[config.mk]
export PLATFORM = ihp-sg13g2
export DESIGN_NAME = segment_value_sampler
export DESIGN_NICKNAME = d
export VERILOG_FILES = /design/src/rtl/segment_value_sampler.sv
export SDC_FILE = /design/constraint.sdc
export NUM_CORES = 1
export LEC_CHECK = 0
export BUFFER_PORTS_ARGS = -buffer_cell sg13g2_buf_2
export CAP_MARGIN = 15
export CORE_MARGIN = 20
export CORE_UTILIZATION = 49
export CTS_CLUSTER_DIAMETER = 60
export DETAILED_ROUTE_END_ITERATION = 7
export GPL_TIMING_DRIVEN = 0
export PLACE_DENSITY = 0.71
export SYNTH_ARGS = -nofsm -noshare
export SYNTH_HDL_FRONTEND = slang
export SYNTH_SLANG_ARGS = --single-unit
export TNS_END_PERCENT = 100
[constraint.sdc]
create_clock -name in_clock -period 3.4 [get_ports in_clock]
set_input_delay 0 -clock in_clock [delete_from_list [all_inputs] [get_ports in_clock]]
set_output_delay 0 -clock in_clock [all_outputs]
set_load 0.02 [all_outputs]
[src/rtl/segment_value_sampler.sv]
// Draws a uniform value inside a (possibly half-open) segment by LFSR rejection sampling
// and writes it into one slot of the assignment vector. Optional: SEGMENT_SAMPLER_WEIGHT_REJECT_EN.
module segment_value_sampler #(
    parameter int NUM_VARS    = 3,
    parameter int VAR_WIDTH   = 8,
    parameter int INDEX_WIDTH = 2,
    parameter int MAX_TRIES   = 15
) (
    input  logic                          in_clock,
    input  logic                          in_reset,
    input  logic [15:0]                   in_seed,
    input  logic                          in_seed_load,
    input  logic                          in_start,
    input  logic [VAR_WIDTH-1:0]          in_segment_start,
    input  logic [VAR_WIDTH-1:0]          in_segment_end,
    input  logic [1:0]                    in_segment_type,
    input  logic [7:0]                    in_segment_weight,
    input  logic [INDEX_WIDTH-1:0]        in_variable_index,
    input  logic [NUM_VARS*VAR_WIDTH-1:0] in_current_assignment,
    output logic [NUM_VARS*VAR_WIDTH-1:0] out_new_assignment,
    output logic [VAR_WIDTH-1:0]          out_value,
    output logic                          out_busy,
    output logic                          out_done,
    output logic                          out_accepted,
    output logic                          out_error
);
    localparam int TRY_WIDTH = $clog2(MAX_TRIES + 1);
    localparam logic [15:0] LFSR_DEFAULT = 16'hACE1;
    localparam logic signed [VAR_WIDTH-1:0] VALUE_MIN = {1'b1, {(VAR_WIDTH-1){1'b0}}};
    localparam logic signed [VAR_WIDTH-1:0] VALUE_MAX = {1'b0, {(VAR_WIDTH-1){1'b1}}};
    localparam logic [INDEX_WIDTH:0] NUM_VARS_LIMIT = (INDEX_WIDTH+1)'(NUM_VARS);
    localparam logic [TRY_WIDTH-1:0] TRY_LIMIT = TRY_WIDTH'(MAX_TRIES);

    typedef enum logic [2:0] {IDLE, LOAD, DRAW, CHECK, WRITE, DONE} stateType;
    stateType stateReg, stateNext;

    logic [15:0]                   lfsrReg, lfsrNext;
    logic signed [VAR_WIDTH-1:0]   startReg, endReg, loReg, valueReg;
    logic signed [VAR_WIDTH-1:0]   loComb, hiComb;
    logic signed [VAR_WIDTH:0]     spanReg, spanComb;
    logic [VAR_WIDTH-1:0]          maskReg, maskComb, candReg;
    logic [TRY_WIDTH-1:0]          triesReg;
    logic [1:0]                    typeReg;
    logic [INDEX_WIDTH-1:0]        indexReg;
    logic [NUM_VARS*VAR_WIDTH-1:0] assignReg, newAssignReg, writtenVector;
    logic                          candHit, indexValid, weightReject;
    logic                          doneReg, acceptedReg, errorReg;
    logic                          captureStart;

    // Smallest all-ones mask covering a non-negative span.
    function automatic logic [VAR_WIDTH-1:0] maskFor(input logic signed [VAR_WIDTH:0] span);
        logic [VAR_WIDTH-1:0] m;
        m = '0;
        for (int i = 0; i < VAR_WIDTH; i++) begin
            if ($signed({1'b0, m}) < span) m = {m[VAR_WIDTH-2:0], 1'b1};
        end
        return m;
    endfunction

    assign lfsrNext     = {lfsrReg[14:0], lfsrReg[15] ^ lfsrReg[13] ^ lfsrReg[12] ^ lfsrReg[10]};
    assign loComb       = typeReg[0] ? startReg : VALUE_MIN;
    assign hiComb       = typeReg[1] ? endReg : VALUE_MAX;
    assign spanComb     = {hiComb[VAR_WIDTH-1], hiComb} - {loComb[VAR_WIDTH-1], loComb};
    assign maskComb     = maskFor(spanComb);
    assign candHit      = ({1'b0, candReg} <= spanReg);
    assign indexValid   = ({1'b0, indexReg} < NUM_VARS_LIMIT);
    assign captureStart = (stateReg == IDLE) && in_start && !in_seed_load;

    generate
        for (genvar gi = 0; gi < NUM_VARS; gi++) begin : gSlot
            assign writtenVector[gi*VAR_WIDTH +: VAR_WIDTH] =
                (indexReg == INDEX_WIDTH'(gi)) ? valueReg : assignReg[gi*VAR_WIDTH +: VAR_WIDTH];
        end
    endgenerate

`ifdef SEGMENT_SAMPLER_WEIGHT_REJECT_EN
    logic [7:0] weightReg;
    assign weightReject = (lfsrReg[15:8] >= weightReg);

    always_ff @(posedge in_clock or negedge in_reset) begin
        if (!in_reset)         weightReg <= '0;
        else if (captureStart) weightReg <= in_segment_weight;
    end
`else
    logic unusedWeight;
    assign unusedWeight = ^in_segment_weight;
    assign weightReject = 1'b0;
`endif

    always_ff @(posedge in_clock or negedge in_reset) begin
        if (!in_reset) stateReg <= IDLE;
        else           stateReg <= stateNext;
    end

    always_comb begin
        stateNext = stateReg;
        case (stateReg)
            IDLE:    if (captureStart) stateNext = LOAD;
            LOAD:    stateNext = spanComb[VAR_WIDTH] ? DONE : DRAW;
            DRAW:    stateNext = CHECK;
            CHECK:   stateNext = (candHit || triesReg == TRY_LIMIT) ? WRITE : DRAW;
            WRITE:   stateNext = DONE;
            DONE:    stateNext = IDLE;
            default: stateNext = IDLE;
        endcase
    end

    always_comb begin
        out_busy           = (stateReg != IDLE);
        out_done           = doneReg;
        out_value          = valueReg;
        out_new_assignment = newAssignReg;
        out_accepted       = acceptedReg;
        out_error          = errorReg;
    end

    always_ff @(posedge in_clock or negedge in_reset) begin
        if (!in_reset) begin
            lfsrReg      <= LFSR_DEFAULT;
            startReg     <= '0;
            endReg       <= '0;
            typeReg      <= '0;
            indexReg     <= '0;
            assignReg    <= '0;
            loReg        <= '0;
            spanReg      <= '0;
            maskReg      <= '0;
            candReg      <= '0;
            triesReg     <= '0;
            valueReg     <= '0;
            newAssignReg <= '0;
            doneReg      <= 1'b0;
            acceptedReg  <= 1'b0;
            errorReg     <= 1'b0;
        end else begin
            // Registered so the pulse lands the cycle after DONE.
            doneReg <= (stateReg == DONE);
            case (stateReg)
                IDLE: begin
                    if (in_seed_load) begin
                        lfsrReg <= (in_seed == 16'h0000) ? LFSR_DEFAULT : in_seed;
                    end else if (in_start) begin
                        startReg    <= in_segment_start;
                        endReg      <= in_segment_end;
                        typeReg     <= in_segment_type;
                        indexReg    <= in_variable_index;
                        assignReg   <= in_current_assignment;
                        acceptedReg <= 1'b0;
                        errorReg    <= 1'b0;
                    end
                end
                LOAD: begin
                    loReg    <= loComb;
                    spanReg  <= spanComb;
                    maskReg  <= maskComb;
                    triesReg <= '0;
                    if (spanComb[VAR_WIDTH]) begin
                        errorReg    <= 1'b1;
                        acceptedReg <= 1'b0;
                    end
                end
                DRAW: begin
                    lfsrReg  <= lfsrNext;
                    candReg  <= lfsrNext[VAR_WIDTH-1:0] & maskReg;
                    triesReg <= triesReg + 1'b1;
                end
                CHECK: begin
                    if (candHit) begin
                        valueReg <= loReg + candReg;
                    end else if (triesReg == TRY_LIMIT) begin
                        valueReg <= loReg;
                        errorReg <= 1'b1;
                    end
                end
                WRITE: begin
                    if (weightReject) begin
                        newAssignReg <= assignReg;
                        acceptedReg  <= 1'b0;
                        errorReg     <= 1'b0;
                    end else if (!indexValid) begin
                        newAssignReg <= assignReg;
                        acceptedReg  <= 1'b0;
                        errorReg     <= 1'b1;
                    end else begin
                        newAssignReg <= writtenVector;
                        acceptedReg  <= 1'b1;
                    end
                end
                default: ;
            endcase
        end
    end
endmodule

=== Yosys cells after proc, flatten, opt, wreduce, memory -nomap -nowiden ===
Index checks and enable logic that the tools add are counted.

* Flip-flop bits (word level): 135
* Bits of input ports: 72

* Add/sub/neg operators: 3
* Magnitude comparators: 10
* Equal/unequal tests: 16
* Mux-type cells: 34
* Bitwise gates (word level): 5
* Reduce and logical (&&, ||, !) cells: 18

{| class="wikitable"
|+ Operators with widths
! kind !! number
|-
| two-way mux 8 bit || 12
|-
| less-than comparator 9 bit || 7
|-
| two-way mux 16 bit || 2
|-
| one-hot mux 16 bit (2 select lines) || 1
|-
| two-way mux 24 bit || 1
|-
| zero test 16 bit || 1
|-
| != test 2 bit, second input constant || 8
|-
| one-hot mux 3 bit (5 select lines) || 1
|-
| two-way mux 3 bit || 4
|-
| less-or-equal comparator 8 x 9 -> 1 bit || 1
|-
| less-than comparator 1 x 9 -> 1 bit, first input constant || 1
|-
| two-way mux 1 bit || 9
|-
| subtractor 8 x 8 -> 9 bit || 1
|-
| adder 8 bit || 1
|-
| AND 8 bit || 1
|-
| one-hot mux 4 bit (2 select lines) || 1
|-
| AND reduction 7 bit || 1
|-
| == test 3 x 2 -> 1 bit, second input constant || 2
|-
| == test 3 bit, second input constant || 2
|-
| nonzero test 2 bit || 3
|-
| nonzero test 3 bit || 2
|-
| adder 4 x 1 -> 4 bit, second input constant || 1
|-
| == test 4 bit, second input constant || 1
|-
| one-hot mux 1 bit (4 select lines) || 1
|-
| 17 further kinds || 21
|}

=== Longest topological paths before layout ===
Gate-level depths: netlist of run 1.

* Word-level depth: 18
* Mapped depth: 12
* Gate-level depth less buffers: 9

=== Worst setup path after synthesis of run 1 ===
No wires, ideal clock.

* Kind: register to register
* Start point: register startReg[1]
* End point: register maskReg[0]
* Library setup time: 0.122 ns
* Arrival time: 1.490 ns
* Required time: 3.278 ns
* Setup slack: 1.788 ns
* Stages on the path, launching flop included: 12
* Cells stage by stage: dfrbpq_1 buf_8 nand3b_1 nand2_2 nand4_1 a221oi_1 or4_2 and4_1 nand4_1 buf_4 nor3_1 o21ai_1

* Cells in the longest elaborated chain, start to end: 18

{| class="wikitable"
|+ RTL lines
! item !! RTL line !! RTL
|-
| from (decl) || 38 || <nowiki>logic signed [VAR_WIDTH-1:0] startReg, endReg, loReg, valueReg;</nowiki>
|-
| from (signal assigned) || 143 || <nowiki>startReg <= in_segment_start;</nowiki>
|-
| two-way mux 8 bit (*) || 61 || <nowiki>assign loComb = typeReg[0] ? startReg : VALUE_MIN;</nowiki>
|-
| subtractor 8 x 8 -> 9 bit (*) || 63 || <nowiki>assign spanComb = {hiComb[VAR_WIDTH-1], hiComb} - {loComb[VAR_WIDTH-1], loComb};</nowiki>
|-
| less-than comparator 1 x 9 -> 1 bit || 55 || <nowiki>if ($signed({1'b0, m}) < span) m = {m[VAR_WIDTH-2:0], 1'b1};</nowiki>
|-
| two-way mux 1 bit || 55 ||
|-
| less-than comparator 9 bit || 55 ||
|-
| two-way mux 2 bit || 55 ||
|-
| less-than comparator 9 bit || 55 ||
|-
| two-way mux 3 bit || 55 ||
|-
| [... 2 more ...] || -- ||
|-
| less-than comparator 9 bit || 55 ||
|-
| two-way mux 8 bit || 55 ||
|-
| less-than comparator 9 bit || 55 ||
|-
| two-way mux 8 bit || 55 ||
|-
| less-than comparator 9 bit || 55 ||
|-
| two-way mux 8 bit || 55 ||
|-
| less-than comparator 9 bit || 55 ||
|-
| two-way mux 8 bit (*) || 55 ||
|-
| to (signal assigned) || 155 || <nowiki>maskReg <= maskComb;</nowiki>
|-
| to (decl) || 41 || <nowiki>logic [VAR_WIDTH-1:0] maskReg, maskComb, candReg;</nowiki>
|}

Every way passes the cells marked *; elsewhere a longest branch is shown, timed or not.
A chain may end at the register's enable or synchronous reset.

=== Worst setup path after layout of run 1 ===
* Start point: register startReg[1]
* End point: register acceptedReg, in the netlist out_accepted

* Cells in the longest elaborated chain, start to end: 4

{| class="wikitable"
|+ RTL lines
! item !! RTL line !! RTL
|-
| two-way mux 8 bit || 61 ||
|-
| subtractor 8 x 8 -> 9 bit || 63 ||
|-
| != test 2 bit (no source line) || -- ||
|-
| AND reduction 4 bit (no source line) || -- ||
|-
| to (signal assigned) || 133 || <nowiki>acceptedReg <= 1'b0;</nowiki>
|-
| to (signal assigned) || 148 || <nowiki>acceptedReg <= 1'b0;</nowiki>
|-
| to (signal assigned) || 159 || <nowiki>acceptedReg <= 1'b0;</nowiki>
|-
| to (decl) || 47 || <nowiki>logic doneReg, acceptedReg, errorReg;</nowiki>
|}

Every way passes these cells.

==> summary.txt, run 1 <==
Timing
  – Summed negative setup slack over all endpoints: 0 ns
  – Part of the cycle the worst path needs: 63.2%
  – Slew at the pin with the worst max-slew slack: 0.377 ns
  – Max-slew violation count: 0
  – Setup repair after global routing missed its margin: no
  – Worst max-slew margin expressed relative to the limit: 85.0%
  – Shortest period the worst path allows: 2.15 ns
  – Pins over their fanout limit: 1
  – Final setup vio count: 0
  – Final Hold Viols: 0
  – Final worst clock skew: 0.0272 ns
  – Peak Freq: 465 MHz

Setup path
  – Total buffers and inverters traversed by the critical path: 3
  – Category of the worst setup path launch point: flip-flop
  – Slowest Stage Delay on Critical Path: 0.36 ns
  – Reg2reg end: out_accepted
  – Family of cells with the greatest summed delay on the critical path: simple AND/OR/NAND/NOR gates
  – Cells along the critical path: buf_8 > nand3b_1 > nand2_2 > nand4_1 > a221oi_1 > or2_2 > o21ai_1 > nand3_1 > buf_8 > buf_1 > nand4_1 > a21o_1
  – Category of the worst setup path capture point: flip-flop
  – Arrival time at the worst endpoint: 2.41 ns
  – Setup slack of the worst register-to-register path: 1.25 ns
  – Required time worst endpoint: 3.66 ns
  – Type of the setup path with the least slack: flip-flop to flip-flop
  – Path depth of the worst reg2reg path: 12
  – Critical path's slowest cell: sg13g2_a221oi_1
  – Startpoint of the lowest-slack register-to-register path: startReg[1]
  – Worst-path fanout max: 8

Place
  – IO buf count: 99
  – Final weighted congestion in routability-driven placement: 0.571
  – Detail Placement HPWL: 20.8 mm

Clock network
  – Worst-Skew Late Latency: 0.38 ns
  – Inserted Clock Buffers: 49
  – Clock tree sinks: 135
  – Max H-tree Level: 5
  – Clock edge transition at the registers on the reported setup and hold paths: 0.02 ns
  – CTS tree: done
  – Maximum count of clock buffers along a single path: 3
  – Clock Root Buffer: sg13g2_buf_8
  – Post-CTS setup-driven buffer insertion count: 0

Synthesis
  – Fraction of the mapped netlist area in simple logic gates: 18.8%
  – Total nets after synthesis: 833
  – Area share of xor/xnor cells in the synthesized design: 3.02%
  – Number of cells produced by synthesis: 761
  – Area fraction in compound gates after synthesis: 13.5%
  – Sequential fraction of the synthesis area: 51.0%
  – Post-synthesis cell area: 13000 um^2
  – Number of storage elements in the synthesis netlist: 135
  – YS warnings: 1
  – Post-synthesis cell type count: 36
  – Average instance area after synthesis: 17.0 um^2
  – Share of cell area taken by muxes after synthesis: 8.27%
  – Prevailing post-synth register cell: sg13g2_dfrbpq_1
  – Main combinational cell family by area after synthesis: simple AND/OR/NAND/NOR gates

Floorplan
  – Die width: 203 um
  – Standard-cell row count: 42
  – Total number of tap cells: 0
  – Die area: 41100 um^2
  – Count of boundary I/O pins: 108
  – Core outline area: 25800 um^2
  – Effective utilization at floorplan: 50.3%
  – Y dimension of the die: 203 um

Detailed routing
  – Post-detailed-route via-to-cell ratio: 6.21
  – Avg WL per Cell: 27.9 um
  – DRC: 0
  – Number of iterations in the first detailed-routing pass: 4
  – WL final: 28.9 mm
  – Detailed-route via count: 6435
  – Initial drt markers: 320
  – Antenna Nets Post-Route: 0

Cells and area
  – Final core utilization: 65.4%
  – Final layout net count: 1104
  – Ratio of cells with drive above 1 in the final layout: 16.8%
  – Synthesis-to-finish area growth: 29.9%
  – ANT cells: 0
  – Fill cell count: 1208

Global route
  – Maximum number of pins on one net before global-route repair: 17
  – All-Layer GR Usage: 9.38%
  – Wire length of the first global-routing pass: 44.6 mm
  – Via count of the first global-routing pass: 6490
  – Antenna violations before repair: 0
  – Final global-route overflow total: 0

Power and ir drop
  – VDD IR-drop max: 7260 uV
  – Leak Pwr: 704 nW
  – Fraction of power spent switching nets: 29.0%
  – Clock network fraction of total power: 24.4%
  – Combinational fraction of design power: 32.4%
  – Total power per unit cell area: 482 nW/um^2
  – Flop pwr share: 43.2%
  – Total power: 8.13 mW
  – Int Power: 5.77 mW
  – Switching Power: 2.35 mW

Job
  – Max capacitance violation total: 0

Outcome
  – Violated checks: max-fanout violations
  – Run status: finished, violations left

Min path
  – Class of the tightest hold or removal check: input pin to async pin
[sequential cells by signal, indices dropped and copies added, names as in the netlist, 2 cells and up]
register            count
indexReg                2
spanReg                 9
startReg                8
typeReg                 2
out_value               8
triesReg                4
lfsrReg                16
assignReg              24
maskReg                 8
out_new_assignment     24
endReg                  8
loReg                   8
candReg                 8
stateReg                3
[Yosys cell counts (4+ instances only)]
cell type	count	area share [%]
sg13g2_dfrbpq_1	135	51
sg13g2_o21ai_1	93	6.5
sg13g2_nand2_1	79	4.4
sg13g2_a21oi_1	58	4.1
sg13g2_mux2_1	58	8.1
sg13g2_nor2_1	45	2.5
sg13g2_buf_1	39	2.2
sg13g2_nor2b_1	29	2.0
sg13g2_nand2b_1	27	1.9
sg13g2_inv_1	23	0.97
sg13g2_nand3_1	23	1.6
sg13g2_and2_1	20	1.4
sg13g2_xnor2_1	19	2.1
sg13g2_nor3_1	16	1.1
sg13g2_nand4_1	13	1.1
sg13g2_a221oi_1	12	1.3
sg13g2_a22oi_1	10	0.84
sg13g2_buf_8	9	1.6
sg13g2_a21o_1	8	0.78
sg13g2_xor2_1	8	0.90
sg13g2_nor4_1	7	0.59
sg13g2_buf_2	5	0.35
sg13g2_nand3b_1	4	0.39
sg13g2_or2_1	4	0.28
[power groups by stage]
stage	combinational, mW	sequential [mW]	clock, mW
floorplan	1.79	3.51	0
global placement	2.41	3.52	0
detailed placement	2.54	3.53	0
CTS	2.61	3.51	1.99
global route	2.89	3.58	2.07
finish	2.63	3.51	1.98
[layer usage]
layer	wire, um	vias up	GRT usage, %
Metal5	0	-	0
Metal4	1310	0	0.397
Metal3	12100	168	13.9
Metal2	15600	2968	24.5
Metal1	-	3299	-
[timing repair]
action | CTS | global route
hold buffers | 62 | 0
setup endpoints to repair | 0 | 0
endpoints found under the hold margin | 61 | 0
gates resized for setup | 0 | 0
[area by class of cell]
type                       count  area [um^2]  area share [%]
buffer                        54          555            3.30
clock buffer                  49         1500            8.93
clock inverter                 7         38.1           0.226
inverter                      25          140           0.829
multi-input combinational    547         5650            33.6
sequential                   135         6610            39.3
timing repair buffer         220         2340            13.9
[cell families after synthesis]
kind of cell              count (synthesis)
muxes                                    59
buffers and inverters                    79
xor gates and xnor gates                 27
AOI/OAI and AO/OA                       181
DFF                                     135
and+or+nand+nor                         280
[per-stage QoR]
stage	hold WS [ns]	instance area (um^2)	cells	worst slack (ns)
final	0.112	16800	1037	1.25
after global placement	0.192	13900	860	1.41
after global routing	0.0879	16800	1037	1.12
after floorplan	0.0970	13000	761	1.79
after detailed placement	0.193	14300	919	1.26
after CTS	0.116	16800	1037	1.25
[worst reg2reg max path, delay by kind of cell, from the launching register on]
kind	cells	stage delay [ns]
DFF	1	0.18
AOI/OAI and AO/OA	3	0.63
buffers and inverters	3	0.35
and+or+nand+nor	6	0.86
[cells in the final DEF (no fill, tap or decap), drive strengths merged, types with 12 or more instances in the layout]
master,netlist,routed
buf,54,261
inv,25,32
nand4,13,13
dfrbpq,135,135
a21oi,58,58
dlygate4sd3,0,62
nand2b,28,28
nor3,16,16
xnor2,19,19
nor2,45,45
nor2b,29,29
and2,20,20
nand3,23,23
o21ai,93,93
a221oi,12,12
mux2,59,59
nand2,81,81
[worst max-delay path by stage]
| stage | start | depth (start not counted) | end | slack (ns) |
|---|---|---|---|---|
| final | startReg[1] | 12 | out_accepted | 1.25 |
| after global placement | startReg[1] | 11 | maskReg[0] | 1.41 |
| after detailed placement | startReg[1] | 12 | out_accepted | 1.26 |
| after floorplan | startReg[1] | 11 | maskReg[0] | 1.79 |
| after global routing | startReg[1] | 12 | out_accepted | 1.12 |
| after CTS | startReg[1] | 12 | out_accepted | 1.25 |
(Power assumes the default switching activity.)
==> run 2: changes to the inputs <==
==> constraint.sdc (replaced) <==
create_clock -name in_clock -period 2.2 [get_ports in_clock]
set_input_delay 0 -clock in_clock [delete_from_list [all_inputs] [get_ports in_clock]]
set_output_delay 0 -clock in_clock [all_outputs]
set_load 0.02 [all_outputs]
==> run 2 against run 1 <==
The flow still finishes with violations (max-fanout violations). Clock-buffer cell count unchanged. Utilization increased by 0.091 points. Clock skew rose by 0.0019 ns. Wire length is 0.16% higher. Setup slack got worse by 1.1 ns. Clock power grew 55%. Non-clock buffer count is 3 higher. Power rose by 55%. Die area unchanged. Cell count increased by 0.29%. Critical endpoint unchanged. Highest routed layer is now Metal5.
==> summary.txt, run 2 (synthesis gave the netlist of run 1 again) <==
Outcome
  – Run status: finished, violations left (unchanged)
  – Violated checks: max-fanout violations (unchanged)

Cells and area
  – Layout Cell Area excl Fill: 16900 um^2 (was 16800 um^2)
  – Final core utilization: 65.5% (was 65.4%)
  – Most common cell after layout, fill and taps aside: sg13g2_dfrbpq_1 (unchanged)
  – ANT cells: 0 (unchanged)
  – Ratio of cells with drive above 1 in the final layout: 16.8% (about the same)
  – Fill cell count: 1209 (was 1208)
  – Synthesis-to-finish area growth: 30.1% (was 29.9%)
  – Final layout net count: 1107 (was 1104)
  – Most used cells in the layout excluding fill and tap cells: 135 x sg13g2_dfrbpq_1, 105 x sg13g2_buf_2, 100 x sg13g2_buf_1 (was 135 x sg13g2_dfrbpq_1, 104 x sg13g2_buf_2, 98 x sg13g2_buf_1)

Job
  – Max capacitance violation total: 0 (unchanged)

Global route
  – Antenna violations before repair: 0 (unchanged)
  – All-Layer GR Usage: 9.38% (unchanged)
  – Maximum number of pins on one net before global-route repair: 17 (unchanged)
  – Final global-route overflow total: 0 (unchanged)
  – Wire length of the first global-routing pass: 44.6 mm (unchanged)
  – Via count of the first global-routing pass: 6490 (unchanged)

Detailed routing
  – Antenna Nets Post-Route: 0 (unchanged)
  – Post-detailed-route via-to-cell ratio: 6.21 (about the same)
  – Initial drt markers: 274 (was 320)
  – WL final: 29.0 mm (was 28.9 mm)
  – Detailed-route via count: 6459 (was 6435)
  – Number of iterations in the first detailed-routing pass: 5 (was 4)
  – Avg WL per Cell: 27.9 um (about the same)
  – DRC: 0 (unchanged)

Setup path
  – Total buffers and inverters traversed by the critical path: 4 (was 3)
  – Family of cells with the greatest summed delay on the critical path: simple AND/OR/NAND/NOR gates (unchanged)
  – Type of the setup path with the least slack: flip-flop to flip-flop (unchanged)
  – Worst-path fanout max: 8 (unchanged)
  – Setup slack of the worst register-to-register path: 0.18 ns (was 1.25 ns)
  – Arrival time at the worst endpoint: 2.28 ns (was 2.41 ns)
  – Slowest Stage Delay on Critical Path: 0.19 ns (was 0.36 ns)
  – Category of the worst setup path launch point: flip-flop (unchanged)
  – Required time worst endpoint: 2.46 ns (was 3.66 ns)
  – Category of the worst setup path capture point: flip-flop (unchanged)
  – Cells along the critical path: buf_8 > nand3b_1 > nand2_2 > nand4_1 > a221oi_1 > buf_2 > or2_2 > o21ai_1 > nand3_1 > buf_8 > buf_1 > nand4_1 > a21o_1 (was buf_8 > nand3b_1 > nand2_2 > nand4_1 > a221oi_1 > or2_2 > o21ai_1 > nand3_1 > buf_8 > buf_1 > nand4_1 > a21o_1)
  – Critical path's slowest cell: sg13g2_nand3b_1 (was sg13g2_a221oi_1)

Timing
  – Summed negative setup slack over all endpoints: 0 ns (unchanged)
  – Worst max-slew margin expressed relative to the limit: 87.8% (was 85.0%)
  – Part of the cycle the worst path needs: 91.8% (was 63.2%)
  – Shortest period the worst path allows: 2.02 ns (was 2.15 ns)
  – Max-slew violation count: 0 (unchanged)
  – Setup repair after global routing missed its margin: no (unchanged)
  – Final worst clock skew: 0.0290 ns (was 0.0272 ns)
  – Worst hold slack after final layout: 0.117 ns (was 0.112 ns)
  – Peak Freq: 495 MHz (was 465 MHz)
  – Slew at the pin with the worst max-slew slack: 0.305 ns (was 0.377 ns)
  – Final Hold Viols: 0 (unchanged)
  – Final setup vio count: 0 (unchanged)
  – Pins over their fanout limit: 1 (unchanged)

Clock network
  – Inserted Clock Buffers: 49 (unchanged)
  – Clock edge transition at the registers on the reported setup and hold paths: 0.02 ns (about the same)
  – Clock tree sinks: 135 (unchanged)
  – Max H-tree Level: 5 (unchanged)
  – Worst-Skew Late Latency: 0.38 ns (about the same)
  – CTS tree: done (unchanged)
  – Maximum count of clock buffers along a single path: 3 (unchanged)
  – Clock Root Buffer: sg13g2_buf_8 (unchanged)
  – Resized cells post-CTS: 0 (unchanged)

Power and ir drop
  – Total power per unit cell area: 747 nW/um^2 (was 482 nW/um^2)
  – Fraction of power spent switching nets: 29.0% (about the same)
  – VDD IR-drop max: 11200 uV (was 7260 uV)
  – Switching Power: 3.65 mW (was 2.35 mW)
  – Flop pwr share: 43.1% (was 43.2%)
  – Combinational fraction of design power: 32.5% (was 32.4%)
  – Int Power: 8.94 mW (was 5.77 mW)
  – Clock network fraction of total power: 24.3% (was 24.4%)
  – Leak Pwr: 703 nW (was 704 nW)

Floorplan
  – Die width: 203 um (unchanged)
  – Effective utilization at floorplan: 50.3% (unchanged)
  – Die area: 41100 um^2 (unchanged)
  – Y dimension of the die: 203 um (unchanged)
  – Total number of tap cells: 0 (unchanged)
  – Core outline area: 25800 um^2 (unchanged)
  – Standard-cell row count: 42 (unchanged)
  – Count of boundary I/O pins: 108 (unchanged)

Min path
  – Class of the tightest hold or removal check: input pin to async pin (unchanged)

Place
  – IO buf count: 99 (unchanged)
  – Placement-stage cell area: 14300 um^2 (unchanged)
  – Detail Placement HPWL: 20.8 mm (unchanged)
  – Final weighted congestion in routability-driven placement: 0.571 (unchanged)
run 2: area by class of cell:
cell class | count | area [um^2] | share of cell area (%)
Timing Repair Buffer | 223 | 2360 | 14.0
Buffer | 54 | 555 | 3.29
Clock inverter | 7 | 38.1 | 0.226
Inverter | 25 | 140 | 0.828
Multi-Input combinational cell | 547 | 5650 | 33.5
Clock buffer | 49 | 1500 | 8.92
Sequential cell | 135 | 6610 | 39.2
run 2: tightest hold or removal path: stages:
cell	delay, ns
sg13g2_buf_2	0.05
sg13g2_buf_1	0.15
sg13g2_buf_1	0.16
run 2: power groups by stage:
stage | combinational [mW] | sequential [mW] | clock (mW)
6_report | 4.10 | 5.43 | 3.06
3_3_place_gp | 3.73 | 5.43 | 0
3_5_place_dp | 3.92 | 5.45 | 0
2_1_floorplan | 2.76 | 5.42 | 0
5_1_grt | 4.50 | 5.53 | 3.20
4_1_cts | 4.03 | 5.43 | 3.07
run 2: final timing paths:
| kind | from | end | cells after the start |
|---|---|---|---|
| setup / recovery | startReg[1] | out_accepted | 13 |
| hold / removal | in_reset | out_value[2] | 3 |
| setup reg to reg | startReg[1] | out_accepted | 13 |
| hold reg to reg | maskReg[0] | candReg[0] | 2 |
| max in group asynchronous | in_reset | lfsrReg[1] | 6 |
| min in group in_clock | in_start | assignReg[11] | 5 |
run 2: stage by stage:
step	setup slack, ns	total power [mW]	instances
after global placement	0.215	9.16	860
after floorplan	0.588	8.18	761
final	0.180	12.6	1040
after global routing	0.0578	13.2	1040
after detailed placement	0.0600	9.37	919
after CTS	0.0475	12.5	1037
run 2: per-layer routing:
layer / up-vias / track usage (%) / wire length, um
Metal1: 3304 / - / -
Metal2: 2986 / 24.5 / 15700
Metal3: 165 / 13.9 / 12100
Metal4: 4 / 0.397 / 1190
Metal5: - / 0 / 30
run 2: timing repair:
action / 4_1_cts / 5_1_grt
hold buffers: 62 / 0
endpoints found under the hold margin: 61 / 0
setup buffers: 0 / 3
setup endpoints to repair: 0 / 4
==> run 3: changes to the inputs <==
--- a/config.mk
+++ b/config.mk
@@ -12,7 +12,7 @@
 export CTS_CLUSTER_DIAMETER = 60
 export DETAILED_ROUTE_END_ITERATION = 7
 export GPL_TIMING_DRIVEN = 0
-export PLACE_DENSITY = 0.71
+export PLACE_DENSITY_LB_ADDON = 0.1
 export SYNTH_ARGS = -nofsm -noshare
 export SYNTH_HDL_FRONTEND = slang
 export SYNTH_SLANG_ARGS = --single-unit
==> run 3 against run 2 <==
The flow still finishes with violations (max-fanout violations). Utilization is essentially flat. Clock-buffer cell count is the same. Cell count is the same. Cell area is essentially flat. Global-route usage grew 0.080 points. Largest power group unchanged. Highest routed layer is now Metal4.
==> summary.txt, run 3 (synthesis gave the netlist of run 1 again) <==
Outcome
  – Run status: finished, violations left (unchanged)
  – Violated checks: max-fanout violations (unchanged)

Timing
  – Final worst clock skew: 0.00522 ns (was 0.0290 ns)
  – Setup repair after global routing missed its margin: no (unchanged)
  – Part of the cycle the worst path needs: 91.2% (was 91.8%)
  – Max-slew violation count: 0 (unchanged)
  – Final setup vio count: 0 (unchanged)
  – Peak Freq: 498 MHz (was 495 MHz)
  – Min setup slack post-route: 0.193 ns (was 0.180 ns)
  – Summed negative setup slack over all endpoints: 0 ns (unchanged)
  – Worst max-slew margin expressed relative to the limit: 87.4% (was 87.8%)
  – Final Hold Viols: 0 (unchanged)
  – Pins over their fanout limit: 1 (unchanged)
  – Slew at the pin with the worst max-slew slack: 0.316 ns (was 0.305 ns)
  – Shortest period the worst path allows: 2.01 ns (was 2.02 ns)

Global route
  – Via count of the first global-routing pass: 6619 (was 6490)
  – Antenna violations before repair: 0 (unchanged)
  – Final global-route overflow total: 0 (unchanged)
  – All-Layer GR Usage: 9.46% (was 9.38%)
  – Wire length of the first global-routing pass: 45.2 mm (was 44.6 mm)
  – Maximum number of pins on one net before global-route repair: 17 (unchanged)

Power and ir drop
  – Total power: 12.6 mW (about the same)
  – Total power per unit cell area: 746 nW/um^2 (was 747 nW/um^2)
  – Leak Pwr: 696 nW (was 703 nW)
  – Flop pwr share: 43.2% (was 43.1%)
  – Clock network fraction of total power: 24.4% (was 24.3%)
  – Combinational fraction of design power: 32.4% (was 32.5%)
  – Fraction of power spent switching nets: 29.1% (was 29.0%)
  – Int Power: 8.93 mW (was 8.94 mW)
  – VDD IR-drop max: 18100 uV (was 11200 uV)
  – Switching Power: 3.66 mW (was 3.65 mW)

Setup path
  – Category of the worst setup path launch point: flip-flop (unchanged)
  – Arrival time at the worst endpoint: 2.26 ns (was 2.28 ns)
  – Worst-path fanout max: 8 (unchanged)
  – Type of the setup path with the least slack: flip-flop to flip-flop (unchanged)
  – Required time worst endpoint: 2.45 ns (was 2.46 ns)
  – Setup slack of the worst register-to-register path: 0.19 ns (was 0.18 ns)
  – Category of the worst setup path capture point: flip-flop (unchanged)

Floorplan
  – Die width: 203 um (unchanged)
  – Y dimension of the die: 203 um (unchanged)
  – Total number of tap cells: 0 (unchanged)
  – Core outline area: 25800 um^2 (unchanged)
  – Die area: 41100 um^2 (unchanged)
  – Standard-cell row count: 42 (unchanged)
  – Count of boundary I/O pins: 108 (unchanged)
  – Effective utilization at floorplan: 50.3% (unchanged)

Clock network
  – Worst-Skew Late Latency: 0.37 ns (was 0.38 ns)
  – Clock Root Buffer: sg13g2_buf_8 (unchanged)
  – Maximum count of clock buffers along a single path: 3 (unchanged)
  – Max H-tree Level: 5 (unchanged)
  – CTS tree: done (unchanged)
  – Clock edge transition at the registers on the reported setup and hold paths: 0.03 ns (was 0.02 ns)
  – Inserted Clock Buffers: 49 (unchanged)
  – Clock tree sinks: 135 (unchanged)

Place
  – Post-placement worst setup slack: 0.0578 ns (was 0.0600 ns)
  – Total instance count after detailed placement: 919 (unchanged)
  – Final weighted congestion in routability-driven placement: 0.558 (was 0.571)
  – Detail Placement HPWL: 22.1 mm (was 20.8 mm)
  – IO buf count: 99 (unchanged)

Cells and area
  – Most common cell after layout, fill and taps aside: sg13g2_dfrbpq_1 (unchanged)
  – ANT cells: 0 (unchanged)
  – Ratio of cells with drive above 1 in the final layout: 16.8% (unchanged)
  – Final layout net count: 1107 (unchanged)
  – Number of cells in the finished layout apart from fillers: 1040 (unchanged)
  – Synthesis-to-finish area growth: 30.2% (was 30.1%)
  – Most used cells in the layout excluding fill and tap cells: 135 x sg13g2_dfrbpq_1, 105 x sg13g2_buf_2, 99 x sg13g2_buf_1 (was 135 x sg13g2_dfrbpq_1, 105 x sg13g2_buf_2, 100 x sg13g2_buf_1)

Detailed routing
  – DRC: 0 (unchanged)
  – Initial drt markers: 343 (was 274)
  – Avg WL per Cell: 28.0 um (was 27.9 um)
  – WL final: 29.1 mm (was 29.0 mm)
  – Antenna Nets Post-Route: 0 (unchanged)
  – Post-detailed-route via-to-cell ratio: 6.29 (was 6.21)
  – Number of iterations in the first detailed-routing pass: 4 (was 5)
  – Detailed-route via count: 6540 (was 6459)

Job
  – Max capacitance violation total: 0 (unchanged)

Min path
  – Class of the tightest hold or removal check: input pin to flip-flop (was input pin to async pin)
==> run 3: cell count changes in the layout (fill, tap and decap cells not counted) <==
cell / change
sg13g2_dlygate4sd3_1: +1
sg13g2_buf_1: -1
==> run 3: repair_timing <==
item                                    CTS  global route
resized for setup                         0             0
hold endpoints to repair                 62             0
hold buffers                             63             0
endpoints found under the setup margin    0             1
setup buffers                             0             2
==> run 3: worst paths after layout <==
kind | start | end | depth (start not counted)
min in group asynchronous | in_reset | spanReg[4] | 3
min | in_start | out_accepted | 5
max reg2reg | typeReg[1] | out_accepted | 14
max | typeReg[1] | out_accepted | 14
max in group asynchronous | in_reset | indexReg[0] | 6
min reg2reg | lfsrReg[9] | lfsrReg[10] | 1
==> run 3: stage by stage <==
stage | hold slack [ns] | cell area, um^2 | util [%]
after floorplan | 0.0970 | 13000 | -
after global placement | 0.193 | 13900 | 53.8
after detailed placement | 0.193 | 14300 | 55.5
after CTS | 0.0914 | 16900 | 65.5
after global routing | 0.102 | 16900 | 65.5
final | 0.115 | 16900 | 65.5
==> run 3: critical path, cell delays in order (launching register included) <==
cell             delay (ns)
sg13g2_dfrbpq_1        0.18
sg13g2_buf_8           0.09
sg13g2_buf_8           0.07
sg13g2_buf_1           0.18
sg13g2_nand3_1         0.14
sg13g2_or2_1           0.16
sg13g2_and2_1          0.09
sg13g2_buf_2           0.09
sg13g2_a21oi_1         0.10
sg13g2_o21ai_1         0.12
sg13g2_nand3_1         0.09
sg13g2_buf_8           0.09
sg13g2_buf_1           0.18
sg13g2_nand4_1         0.16
sg13g2_a21o_1          0.14
==> run 3: final cells by class <==
| type | count | area [um^2] |
|---|---|---|
| fill | 1243 | 8880 |
| sequential | 135 | 6610 |
| multi-input combinational | 547 | 5650 |
| timing repair buffer | 223 | 2370 |
| clock buffer | 49 | 1500 |
| buffer | 54 | 555 |
| inverter | 25 | 140 |
| clock inverter | 7 | 38.1 |
==> run 3: power by group through the flow <==
stage,sequential (mW),clock [mW],combinational (mW)
global route,5.53,3.22,4.48
finish,5.44,3.07,4.07
floorplan,5.42,0,2.76
CTS,5.45,3.09,4.05
detailed placement,5.47,0,3.96
global placement,5.45,0,3.73
==> run 3: per-layer routing <==
| metal | routed length [um] | part of all wire [%] | GRT usage (%) |
|---|---|---|---|
| Metal2 | 15800 | 54 | 24.8 |
| Metal3 | 12500 | 43 | 14.3 |
| Metal4 | 802 | 2.8 | 0 |
| Metal5 | 0 | 0 | 0 |
